==> src/rtl/pc_sequencer_if.sv <==
// Command/status bundle between fetch control and the program sequencer.
// master: fetch control drives commands; slave: pc_sequencer.
interface pc_sequencer_if #(
  parameter int ADDR_WIDTH = 12,
  parameter int REL_WIDTH  = 8,
  parameter int SP_WIDTH   = 3
);
  logic                  flash_ready;
  logic                  pc_inc;
  logic                  pc_load;
  logic                  pc_rel;
  logic                  pc_call;
  logic                  pc_ret;
  logic [ADDR_WIDTH-1:0] pc_next;
  logic [REL_WIDTH-1:0]  rel_off;
  logic                  err_clr;
  logic [ADDR_WIDTH-1:0] pc_out;
  logic [SP_WIDTH-1:0]   sp;
  logic                  stack_full;
  logic                  stack_empty;
  logic                  stack_ovf;
  logic                  stack_unf;

  modport master (
    output flash_ready, pc_inc, pc_load, pc_rel,
    output pc_call, pc_ret, pc_next, rel_off, err_clr,
    input  pc_out, sp, stack_full, stack_empty,
    input  stack_ovf, stack_unf
  );

  modport slave (
    input  flash_ready, pc_inc, pc_load, pc_rel,
    input  pc_call, pc_ret, pc_next, rel_off, err_clr,
    output pc_out, sp, stack_full, stack_empty,
    output stack_ovf, stack_unf
  );
endinterface

==> src/rtl/pc_sequencer.sv <==
// Program sequencer: inc/jump/rel-branch/call/return with a return stack.
// Ports: clk, arst_n (async low), bus (pc_sequencer_if.slave).
// Define PC_REL_BRANCH_EN to build the relative-branch adder.
module pc_sequencer #(
  parameter int ADDR_WIDTH  = 12,
  parameter int STACK_DEPTH = 4,
  parameter int REL_WIDTH   = 8,
  parameter logic [ADDR_WIDTH-1:0] RESET_VECTOR = '0
) (
  input logic          clk,
  input logic          arst_n,
  pc_sequencer_if.slave bus
);
  localparam int SP_W  = $clog2(STACK_DEPTH + 1);
  localparam int IDX_W = $clog2(STACK_DEPTH);

  logic [ADDR_WIDTH-1:0] pc_q, pc_d;
  logic [ADDR_WIDTH-1:0] pc_plus1;
  logic [ADDR_WIDTH-1:0] rel_tgt;
  logic [SP_W-1:0]       sp_q, sp_d;
  logic [IDX_W-1:0]      push_idx, pop_idx;
  logic [ADDR_WIDTH-1:0] stack_q [STACK_DEPTH];
  logic [ADDR_WIDTH-1:0] stack_d [STACK_DEPTH];
  logic                  ovf_q, ovf_d;
  logic                  unf_q, unf_d;
  logic                  full, empty;
  logic                  rel_go;

  assign pc_plus1 = pc_q + ADDR_WIDTH'(1);
  assign full     = (sp_q == SP_W'(STACK_DEPTH));
  assign empty    = (sp_q == '0);
  assign push_idx = IDX_W'(sp_q);
  assign pop_idx  = IDX_W'(sp_q - SP_W'(1));

`ifdef PC_REL_BRANCH_EN
  assign rel_go  = bus.pc_rel;
  assign rel_tgt = pc_q + ADDR_WIDTH'($signed(bus.rel_off));
`else
  // No adder: pc_rel falls through to lower-priority commands.
  logic unused_rel;
  assign unused_rel = ^{bus.pc_rel, bus.rel_off};
  assign rel_go     = 1'b0;
  assign rel_tgt    = pc_q;
`endif

  always_comb begin
    pc_d    = pc_q;
    sp_d    = sp_q;
    stack_d = stack_q;
    // Clear first so a same-cycle error event below wins.
    ovf_d   = bus.err_clr ? 1'b0 : ovf_q;
    unf_d   = bus.err_clr ? 1'b0 : unf_q;
    if (bus.flash_ready) begin
      if (bus.pc_ret) begin
        if (!empty) begin
          pc_d = stack_q[pop_idx];
          sp_d = sp_q - SP_W'(1);
        end else begin
          unf_d = 1'b1;
        end
      end else if (bus.pc_call) begin
        if (!full) begin
          stack_d[push_idx] = pc_plus1;
          sp_d = sp_q + SP_W'(1);
          pc_d = bus.pc_next;
        end else begin
          ovf_d = 1'b1;
        end
      end else if (bus.pc_load) begin
        pc_d = bus.pc_next;
      end else if (rel_go) begin
        pc_d = rel_tgt;
      end else if (bus.pc_inc) begin
        pc_d = pc_plus1;
      end
    end
  end

  always_ff @(posedge clk or negedge arst_n) begin
    if (!arst_n) begin
      pc_q    <= RESET_VECTOR;
      sp_q    <= '0;
      stack_q <= '{default: '0};
      ovf_q   <= 1'b0;
      unf_q   <= 1'b0;
    end else begin
      pc_q    <= pc_d;
      sp_q    <= sp_d;
      stack_q <= stack_d;
      ovf_q   <= ovf_d;
      unf_q   <= unf_d;
    end
  end

  assign bus.pc_out      = pc_q;
  assign bus.sp          = sp_q;
  assign bus.stack_full  = full;
  assign bus.stack_empty = empty;
  assign bus.stack_ovf   = ovf_q;
  assign bus.stack_unf   = unf_q;
endmodule

==> src/flat_wrapper.sv <==
// flat-port wrapper written by rule: the top's interface ports become plain ports
module pc_sequencer_flat 
#(
  parameter int ADDR_WIDTH  = 12,
  parameter int STACK_DEPTH = 4,
  parameter int REL_WIDTH   = 8,
  parameter logic [ADDR_WIDTH-1:0] RESET_VECTOR = '0
)
  (clk, arst_n, bus_flash_ready, bus_pc_inc, bus_pc_load, bus_pc_rel, bus_pc_call, bus_pc_ret, bus_pc_next, bus_rel_off, bus_err_clr, bus_pc_out, bus_sp, bus_stack_full, bus_stack_empty, bus_stack_ovf, bus_stack_unf);
  pc_sequencer_if #(.ADDR_WIDTH(ADDR_WIDTH), .REL_WIDTH(REL_WIDTH), .SP_WIDTH(3)) bus_i ();
  input logic clk;
  input logic arst_n;
  input wire logic [$bits(bus_i.flash_ready)-1:0] bus_flash_ready;
  input wire logic [$bits(bus_i.pc_inc)-1:0] bus_pc_inc;
  input wire logic [$bits(bus_i.pc_load)-1:0] bus_pc_load;
  input wire logic [$bits(bus_i.pc_rel)-1:0] bus_pc_rel;
  input wire logic [$bits(bus_i.pc_call)-1:0] bus_pc_call;
  input wire logic [$bits(bus_i.pc_ret)-1:0] bus_pc_ret;
  input wire logic [$bits(bus_i.pc_next)-1:0] bus_pc_next;
  input wire logic [$bits(bus_i.rel_off)-1:0] bus_rel_off;
  input wire logic [$bits(bus_i.err_clr)-1:0] bus_err_clr;
  output wire logic [$bits(bus_i.pc_out)-1:0] bus_pc_out;
  output wire logic [$bits(bus_i.sp)-1:0] bus_sp;
  output wire logic [$bits(bus_i.stack_full)-1:0] bus_stack_full;
  output wire logic [$bits(bus_i.stack_empty)-1:0] bus_stack_empty;
  output wire logic [$bits(bus_i.stack_ovf)-1:0] bus_stack_ovf;
  output wire logic [$bits(bus_i.stack_unf)-1:0] bus_stack_unf;
  assign bus_i.flash_ready = bus_flash_ready;
  assign bus_i.pc_inc = bus_pc_inc;
  assign bus_i.pc_load = bus_pc_load;
  assign bus_i.pc_rel = bus_pc_rel;
  assign bus_i.pc_call = bus_pc_call;
  assign bus_i.pc_ret = bus_pc_ret;
  assign bus_i.pc_next = bus_pc_next;
  assign bus_i.rel_off = bus_rel_off;
  assign bus_i.err_clr = bus_err_clr;
  assign bus_pc_out = bus_i.pc_out;
  assign bus_sp = bus_i.sp;
  assign bus_stack_full = bus_i.stack_full;
  assign bus_stack_empty = bus_i.stack_empty;
  assign bus_stack_ovf = bus_i.stack_ovf;
  assign bus_stack_unf = bus_i.stack_unf;
  pc_sequencer #(.ADDR_WIDTH(ADDR_WIDTH), .STACK_DEPTH(STACK_DEPTH), .REL_WIDTH(REL_WIDTH), .RESET_VECTOR(RESET_VECTOR)) u_core (.clk(clk), .arst_n(arst_n), .bus(bus_i));
endmodule
==> config.mk <==
export PLATFORM = asap7
export DESIGN_NAME = pc_sequencer_flat
export DESIGN_NICKNAME = d
export VERILOG_FILES = /design/src/rtl/pc_sequencer_if.sv /design/src/rtl/pc_sequencer.sv /design/src/flat_wrapper.sv
export SDC_FILE = /design/constraint.sdc
export NUM_CORES = 1
export LEC_CHECK = 0
export BUFFER_PORTS_ARGS = -buffer_cell BUFx2_ASAP7_75t_R
export CORE_ASPECT_RATIO = 0.7
export CORE_MARGIN = 1.2
export CORE_UTILIZATION = 30
export CORNER = TC
export CTS_CLUSTER_SIZE = 16
export DETAILED_ROUTE_END_ITERATION = 6
export HOLD_SLACK_MARGIN = 3.0
export PLACE_DENSITY = 0.48
export SYNTH_ARGS = -nofsm -noshare
export SYNTH_HDL_FRONTEND = slang
export SYNTH_SLANG_ARGS = --single-unit
==> constraint.sdc <==
# times in ps, capacitances in fF
create_clock -name clk -period 710 [get_ports clk]
set_input_delay 71 -clock clk [delete_from_list [all_inputs] [get_ports clk]]
set_output_delay 71 -clock clk [all_outputs]
set_load 10 [all_outputs]
==> out/summary.txt, run 1 <==
H-tree depth = 3
Placement Setup Slack = 266 ps
Tcrit/Tclk final = 59.4%
Worst Slack Setup Final = 288 ps
setup TNS = 0 ps
Via density = 7.08
Final #Nets = 501
Seq/Total Area, Yosys = 44.8%
total core area = 179 µm²
root buffer cell = BUFx4
DP Wirelength = 846 µm
Syn Inst Count = 389
Synthesis Warnings = 1
PD cells = 9740 nW/µm²
vias in the first global route = 3,578
crit-path max cell delay = 114 ps
prevailing post-synth register cell = DFFASRHQNx1
top-area cell type share of the netlist area = 44.8%
worst vdd ir = 3.86 mV
CP max stage cell = DFFASRHQNx1
die width = 18.6 µm
Layout area overhead = 13.5%
f_max = 2370 MHz
CTS tree = done
fill count = 859
post-synthesis register bit count = 65
Final Setup Violations = 0
# DRC = 0
most common library cells after synthesis = DFFASRHQNx1 (65), NAND2x1 (59), OA21x2 (57)
RSZ-0062 raised after global routing = false
Hold-fix buffers, CTS = 0
Mapped Area = 55.1 µm²
Final Max Slew Viols = 0
Hold WC Path Type = in2reg
Final Hold Fails = 0
# IOs = 48
top cells by area, synth = DFFASRHQNx1 (45%), OA21x2 (11%), NAND2x1 (9.4%), AO21x1 (4.8%), BUFx2 (3.6%)
initial drt markers = 56
Final ANT Viol Nets = 0
LEAKAGE = 39.8 nW
CTS max path bufs = 2
Synth area leader = DFFASRHQNx1
largest net degree at the start of global routing = 66
Post-CTS Setup Inserts = 0
gr usage total = 6.21%
total global routing overflow = 0
Avg Synthesized Cell Area = 0.142 µm²
max_slew headroom = 23.4%
Final min period = 422 ps
starting density of the core = 30.8%
crit-path max FO = 24
global-route wire length before repair = 2000 µm
clk slew on worst S/H paths = 23 ps
CP Capture Type = flop
DRT Pass-1 Iters = 4
Die Y = 13.7 µm
max-cap viol count = 0
Resize count post-CTS = 0
CP arrival = 470 ps
ant diodes = 0
die area = 255 µm²
clk_skew = 5.16 ps
Worst-Margin Slew = 245 ps
Final Wtd Congestion = 0.535
status = complete, no violations
IO buf count = 38
FP Rows = 41
Clk Latency, worst-skew pair = 65 ps
DR vias = 3,957
worst setup path class = reg2reg
count leader, synth = DFFASRHQNx1
Worst setup SP type = flop
Wirelength per Cell = 2.32 µm
Worst EP required = 758 ps
CP cell instances = INVx1 -> NAND2x1 -> OR2x2 -> OA21x2
Netlist cell types = 34
Clock Sinks = 65
Num CTS Buffers = 9
final wirelength = 1300 µm
asr flop ratio synth = 100%
share of cells above drive strength 1 = 33.8%
-- sequential cells by signal, summed over array words and instances (netlist names) --
signal and cells:
u_core.bus.sp 3, u_core.bus.pc_out 12, u_core.bus.stack_unf 1, u_core.stack_q 48
u_core.bus.stack_ovf 1
-- power by group --
| part | switching, mW | internal [mW] |
|---|---|---|
| combinational | 0.161 | 0.135 |
| clock | 0.0443 | 0.0380 |
| sequential | 0.0473 | 0.183 |
| total | 0.253 | 0.355 |
-- logic make-up (layout without fill, tap and decap cells) --
group / after synthesis / after routing / synth area share [%]
xor+xnor: 10 / 10 / 2.97
compound gates: 128 / 128 / 25.1
flops: 65 / 65 / 44.8
simple gates: 123 / 123 / 20.2
buf+inv: 62 / 86 / 6.97
other cells: 1 / 65 / 0.0794
-- path summary, 6_finish.rpt --
kind	slack, ps	start	endpoint	cells past startpoint
min reg2reg	67	u_core.bus.pc_out[8]	u_core.bus.pc_out[8]	1
max in group asynchronous	595	arst_n	u_core.stack_q[28]	2
min in group asynchronous	47	arst_n	u_core.bus.sp[0]	2
max	288	u_core.bus.sp[1]	u_core.stack_q[21]	4
max reg2reg	288	u_core.bus.sp[1]	u_core.stack_q[21]	4
min	29	bus_err_clr	u_core.bus.stack_ovf	3
-- layout by cell type, fill, tap and decap left out, drive strengths merged --
| cell type | netlist | final |
|---|---|---|
| AND2 | 15 | 15 |
| AND3 | 5 | 5 |
| AND4 | 1 | 1 |
| AND5 | 2 | 2 |
| AO21 | 30 | 30 |
| AO22 | 5 | 5 |
| AO221 | 1 | 1 |
| AO32 | 2 | 2 |
| AOI21 | 2 | 2 |
| AOI211 | 4 | 4 |
| BUF | 33 | 52 |
| DFFASRHQN | 65 | 65 |
| INV | 29 | 34 |
| NAND2 | 59 | 59 |
| NOR2 | 8 | 8 |
| NOR3 | 1 | 1 |
| OA21 | 57 | 57 |
| OA211 | 13 | 13 |
| OA22 | 4 | 4 |
| OAI21 | 6 | 6 |
| OAI22 | 4 | 4 |
| OR2 | 4 | 4 |
| OR3 | 18 | 18 |
| OR4 | 8 | 8 |
| OR5 | 2 | 2 |
| TIEHI | 1 | 65 |
| XNOR2 | 9 | 9 |
| XOR2 | 1 | 1 |
-- routing by layer --
metal	part of all wire, %	up-vias	wire length, µm	track usage (%)
M7	0	-	0	0
M6	0	0	0	0
M4	8.5	28	110	2.51
M2	45	2293	579	15.8
M3	45	214	589	11.3
M5	1.5	0	19	0.927
M1	-	1422	-	-
-- metrics by stage --
step           util, %  std cells  power, mW  instance area, µm²  hold slack [ps]
2_1_floorplan        -        453      0.489                57.9             49.8
3_3_place_gp      34.0        543      0.530                60.7             67.3
3_5_place_dp      34.0        543      0.530                60.7             67.4
4_1_cts           35.0        559      0.612                62.5             28.6
5_1_grt           35.0        559      0.631                62.5             26.4
6_report          35.0        559      0.608                62.5             29.4
-- worst max-delay path, delay by kind of cell, from the launching register on --
kind | cells | cell delay, ps
and+or+nand+nor | 2 | 153
DFF | 1 | 114
buffers and inverters | 1 | 80
AOI/OAI and AO/OA | 1 | 43
-- final cells by class --
cell class / instances / area [µm²] / share of cell area, %
clock buffers: 11 / 1.33 / 2.12
clock inverters: 5 / 0.437 / 0.700
inverters: 29 / 1.28 / 2.05
multi-input cells: 261 / 26.5 / 42.5
flip-flops and latches: 65 / 24.6 / 39.4
well taps: 82 / 2.39 / 3.83
tie cells: 65 / 2.84 / 4.55
repair buffers: 41 / 3.03 / 4.85
Power figures use the tool's default switching activity.
==> run 2, diff against run 1 <==
==> constraint.sdc (replaced) <==
# times in ps, capacitances in fF
create_clock -name clk -period 390 [get_ports clk]
set_input_delay 39 -clock clk [delete_from_list [all_inputs] [get_ports clk]]
set_output_delay 39 -clock clk [all_outputs]
set_load 10 [all_outputs]
==> run 2 against run 1 <==
Die area unchanged. First-iteration DRC count decreased by 8.9%. Critical endpoint is now bus_stack_full. Power increased by 83%. Final cell count increased by 2.0%. Worst hold slack got worse by 25 ps. Clock power increased by 81%. Register-to-register slack got worse by 220 ps. Sequential share of layout area decreased by 0.63 points. Via count increased by 0.78%.
==> out/summary.txt, run 2 (synthesis gave the netlist of run 1 again) <==
# IOs = 48 (unchanged)
f_max = 2700 MHz
DR vias = 3,988 (+0.78%)
final core area utilization = 35.5% (+0.57 points)
worst hold slack = 4.66 ps (-24.7 ps)
most frequent cells in the layout = DFFASRHQNx1 (65), TIEHIx1 (65), NAND2x1 (59), OA21x2 (57), BUFx2 (39)
Clk pwr share = 13.3% (-0.2 points)
Final Hold Fails = 0 (unchanged)
Final min period = 371 ps
Power, Total = 1.12 mW (+83%)
Final Wtd Congestion = 0.532 (-0.50%)
# DRC = 0 (unchanged)
gr usage total = 6.23% (+0.017 points)
largest net degree at the start of global routing = 66 (unchanged)
dpl cells = 554 (+2.0%)
DRT Pass-1 Iters = 4 (unchanged)
Worst-Margin Slew = 222 ps (-23.7 ps)
Non-Filler Instances = 570 (+2.0%)
root buffer cell = BUFx4
vias in the first global route = 3,611 (+0.92%)
Top reg by flops = u_core.stack_q
Clk Latency, worst-skew pair = 64 ps (about the same)
Tcrit/Tclk final = 95.1%
Hold-fix buffers, CTS = 1 (+1)
total global routing overflow = 0 (unchanged)
die area = 255 µm² (unchanged)
global-route wire length before repair = 2020 µm (+1.1%)
Via density = 7.00 (-1.2%)
Clock Sinks = 65 (unchanged)
Worst setup SP type = flop
Comb power frac = 49.8% (+1.1 points)
max-cap viol count = 0 (unchanged)
Resize count post-CTS = 0 (unchanged)
setup TNS = 0 ps (unchanged)
CTS max path bufs = 2 (unchanged)
Final Setup Violations = 0 (unchanged)
switching power = 457 µW (+81%)
Final #Nets = 513 (+2.4%)
clk_skew = 5.21 ps (+0.0453 ps)
share of cells above drive strength 1 = 35.2% (+1.5 points)
Hold WC Path Type = in2reg
Pint = 659 µW (+85%)
FP Rows = 41 (unchanged)
starting density of the core = 30.8% (unchanged)
Num CTS Buffers = 9 (unchanged)
sequential cell area = 24.6 µm² (unchanged)
sw frac = 40.9% (-0.64 points)
die width = 18.6 µm (unchanged)
IO buf count = 38 (unchanged)
PD cells = 17,600 nW/µm² (+80%)
Wirelength per Cell = 2.27 µm (-2.4%)
Layout area overhead = 15.4%
total core area = 179 µm² (unchanged)
max reg flops = 48 (unchanged)
clk slew on worst S/H paths = 24 ps (about the same)
Seq pwr share = 36.9% (-0.9 points)
multi-input combinational cell area = 26.5 µm² (unchanged)
Post-DP Area = 61.7 µm² (+1.6%)
Final Max Slew Viols = 0 (unchanged)
worst setup path class = reg2out
CTS tree = done
DP Wirelength = 887 µm (+4.8%)
design area = 63.5 µm² (+1.6%)
Placement Setup Slack = 68.7 ps (-197 ps)
RSZ-0062 raised after global routing = false
fill count = 893 (+4.0%)
routed wl M3 = 576 µm (-2.2%)
final wirelength = 1290 µm (-0.46%)
ant diodes = 0 (unchanged)
worst vdd ir = 6.37 mV (+65%)
H-tree depth = 3 (unchanged)
Final ANT Viol Nets = 0 (unchanged)
max_slew headroom = 30.8% (+7.4 points)
LEAKAGE = 41.5 nW (+4.2%)
M4 wire len = 96 µm (-13%)
crit-path max FO = 18 (-25%)
initial drt markers = 51 (-8.9%)
Worst Slack Setup Final = 19.1 ps (-269 ps)
status = complete, no violations
CP arrival = 332 ps (-138 ps)
Worst EP required = 351 ps (-407 ps)
Post-CTS Setup Inserts = 0 (unchanged)
Die Y = 13.7 µm (unchanged)
routed length on M2 = 596 µm (+2.9%)
CP Capture Type = output port
## run 2: worst paths after layout
path / startpoint / to / slack [ps] / depth (start not counted)
worst max-delay path: u_core.bus.sp[1] / bus_stack_full / 19 / 4
worst min-delay path: bus_flash_ready / u_core.bus.stack_unf / 5 / 2
worst max register to register: u_core.bus.sp[1] / u_core.stack_q[42] / 65 / 6
worst min register to register: u_core.bus.pc_out[8] / u_core.bus.pc_out[8] / 68 / 1
max in group asynchronous: arst_n / u_core.stack_q[7] / 316 / 2
min in group asynchronous: arst_n / u_core.bus.stack_unf / 22 / 2
## run 2: final cells by class
class / count / area share, %
well taps: 82 / 3.76
repair buffers: 53 / 6.40
flip-flops and latches: 65 / 38.8
clock inverters: 3 / 0.436
tie cells: 65 / 4.48
inverters: 29 / 2.02
multi-input cells: 261 / 41.8
clock buffers: 12 / 2.32
## run 2: routing by layer
metal	global-route usage (%)	share of wire (%)	up-vias
M7	0	0	-
M5	1.16	1.8	0
M2	16.2	46	2329
M1	-	-	1445
M3	11.2	45	187
M4	2.02	7.4	27
M6	0	0	0
## run 2: critical path, cell delays in order (launching register included)
cell	delay (ps)
DFFASRHQNx1	79
BUFx3	46
NAND2x1	68
NOR2x1	30
BUFx2	43
## run 2: power groups by stage
stage | registers [mW] | logic, mW | clock network [mW]
6_report | 0.411 | 0.556 | 0.149
5_1_grt | 0.418 | 0.583 | 0.157
4_1_cts | 0.411 | 0.560 | 0.152
3_5_place_dp | 0.417 | 0.557 | 0
3_3_place_gp | 0.417 | 0.556 | 0
2_1_floorplan | 0.399 | 0.492 | 0
==> run 3, diff against run 2 <==
--- a/config.mk
+++ b/config.mk
@@ -7,13 +7,12 @@
 export LEC_CHECK = 0
 export BUFFER_PORTS_ARGS = -buffer_cell BUFx2_ASAP7_75t_R
 export CORE_ASPECT_RATIO = 0.7
-export CORE_MARGIN = 1.2
 export CORE_UTILIZATION = 30
 export CORNER = TC
-export CTS_CLUSTER_SIZE = 16
 export DETAILED_ROUTE_END_ITERATION = 6
 export HOLD_SLACK_MARGIN = 3.0
 export PLACE_DENSITY = 0.48
+export REMOVE_ABC_BUFFERS = 1
 export SYNTH_ARGS = -nofsm -noshare
 export SYNTH_HDL_FRONTEND = slang
 export SYNTH_SLANG_ARGS = --single-unit
==> run 3 against run 2 <==
Clock skew shrank 0.31 ps. First-iteration DRC count grew 41%. Design area grew 1.1%. Largest power group unchanged.
==> out/summary.txt, run 3 (synthesis gave the netlist of run 1 again) <==
Final Hold Fails = 0 (unchanged)
crit-path max FO = 14 (-4)
most frequent cells in the layout = DFFASRHQNx1 (65), TIEHIx1 (65), NAND2x1 (59), OA21x2 (57), BUFx2 (43)
Worst-Margin Slew = 125 ps (-96.7 ps)
Die Y = 13.3 µm (-2.9%)
status = complete, no violations
vias in the first global route = 3,691 (+2.2%)
share of cells above drive strength 1 = 35.9% (+0.66 points)
worst reg2reg path depth = 5 (-1)
Hold-fix buffers, CTS = 4 (+3)
Layout area overhead = 16.6%
Worst EP required = 351 ps (about the same)
Num CTS Buffers = 9 (unchanged)
CP arrival = 311 ps (-21 ps)
root buffer cell = BUFx4
max-cap viol count = 0 (unchanged)
Final Max Slew Viols = 0 (unchanged)
RSZ-0062 raised after global routing = false
H-tree depth = 3 (unchanged)
CP Buf/Inv Count = 2 (unchanged)
CP max stage cell = DFFASRHQNx1
Power, Total = 1.13 mW (+0.99%)
DR vias = 4,092 (+2.6%)
Hold WC Path Type = in2reg
LEAKAGE = 42.7 nW (+2.8%)
Final #Nets = 517 (+0.78%)
Worst setup SP type = flop
max reg flops = 48 (unchanged)
DRT Pass-1 Iters = 4 (unchanged)
Clock Sinks = 65 (unchanged)
final core area utilization = 35.9% (+0.38 points)
f_max = 2860 MHz (+6.0%)
worst vdd ir = 4.99 mV (-22%)
Post-CTS Setup Inserts = 0 (unchanged)
clk slew on worst S/H paths = 23 ps (about the same)
worst setup path class = reg2out
FP Rows = 41 (unchanged)
CTS max path bufs = 2 (unchanged)
global-route wire length before repair = 2090 µm (+3.5%)
Final Wtd Congestion = 0.550 (+3.3%)
PD cells = 17,600 nW/µm² (about the same)
initial drt markers = 72 (+41%)
dpl cells = 555 (+0.18%)
Via density = 7.12 (+1.7%)
final wirelength = 1370 µm (+5.8%)
total global routing overflow = 0 (unchanged)
Tcrit/Tclk final = 89.7% (-5.4 points)
Final min period = 350 ps (-21.1 ps)
Reg2Reg Capture Point = u_core.bus.pc_out[2]
Worst Hold Depth = 2 (unchanged)
largest net degree at the start of global routing = 46 (-30%)
ant diodes = 0 (unchanged)
CP cell instances = INVx1 -> BUFx2
clk_skew = 4.90 ps (-0.308 ps)
CP Capture Type = output port
Top delay family on crit path = buffers and inverters
Critical Path Start = u_core.bus.sp[0]
crit-path max cell delay = 107 ps (+28 ps)
max_slew headroom = 61.0% (+30 points)
Non-Filler Instances = 575 (+0.88%)
# DRC = 0 (unchanged)
Final Setup Violations = 0 (unchanged)
DP Wirelength = 911 µm (+2.6%)
Resize count post-CTS = 0 (unchanged)
starting density of the core = 30.8% (unchanged)
IO buf count = 38 (unchanged)
hold endpoint = u_core.bus.stack_ovf
reg-to-reg slack, setup = 41 ps (-24 ps)
gr usage total = 6.99% (+0.76 points)
CTS tree = done
Hold Startpoint = bus_flash_ready
die area = 243 µm² (-5.0%)
RR Startpoint = u_core.bus.sp[0]
Top reg by flops = u_core.stack_q
# IOs = 48 (unchanged)
Final ANT Viol Nets = 0 (unchanged)
die width = 18.2 µm (-2.2%)
total core area = 179 µm² (unchanged)
worst hold slack = 6.23 ps (+1.57 ps)
Wirelength per Cell = 2.38 µm (+4.9%)
Clk Latency, worst-skew pair = 64 ps (about the same)
-- run 3: layout make-up --
| cell class | count | area, µm² |
|---|---|---|
| Clock inverter | 3 | 0.248 |
| Inverter | 29 | 1.28 |
| Fill cell | 880 | 115 |
| Tap cell | 82 | 2.39 |
| Timing Repair Buffer | 57 | 4.67 |
| Multi-Input combinational cell | 261 | 26.5 |
| Tie cell | 65 | 2.84 |
| Sequential cell | 65 | 24.6 |
| Clock buffer | 13 | 1.57 |
-- run 3: stage by stage --
| stage | instance area [µm²] | worst slack, ps | TNS (ps) |
|---|---|---|---|
| after floorplan | 55.3 | -90.0 | -2608 |
| after global placement | 62.1 | 44.5 | 0 |
| after detailed placement | 62.1 | 38.4 | 0 |
| after CTS | 64.2 | 34.0 | 0 |
| after global routing | 64.2 | 22.9 | 0 |
| final | 64.2 | 40.1 | 0 |
-- run 3: worst max-delay path by stage --
stage                                      end  cells past startpoint
final                                bus_sp[0]                      2
after global routing                 bus_sp[0]                      2
after CTS                            bus_sp[0]                      2
after detailed placement  u_core.bus.pc_out[2]                      5
after global placement    u_core.bus.pc_out[2]                      5
after floorplan             u_core.stack_q[13]                      4
-- run 3: report_power, final --
part,switching (mW),leakage (nW),total [mW],internal [mW]
Sequential,0.0834,12.2,0.416,0.333
Combinational,0.300,28.2,0.559,0.258
Clock,0.0751,2.28,0.152,0.0772
-- run 3: layer usage --
layer  GRT usage (%)  routed length, µm
M7                 0                  0
M2              19.1                663
M6                 0                  0
M5              1.30                 20
M4              2.01                101
M3              12.1                582
-- run 3: worst register-to-register path, stage delays in order, from the launching register on --
cell,delay (ps)
DFFASRHQNx1,109
INVx1,76
OA211x2,72
OR3x1,31
OA211x2,36
AO21x1,23
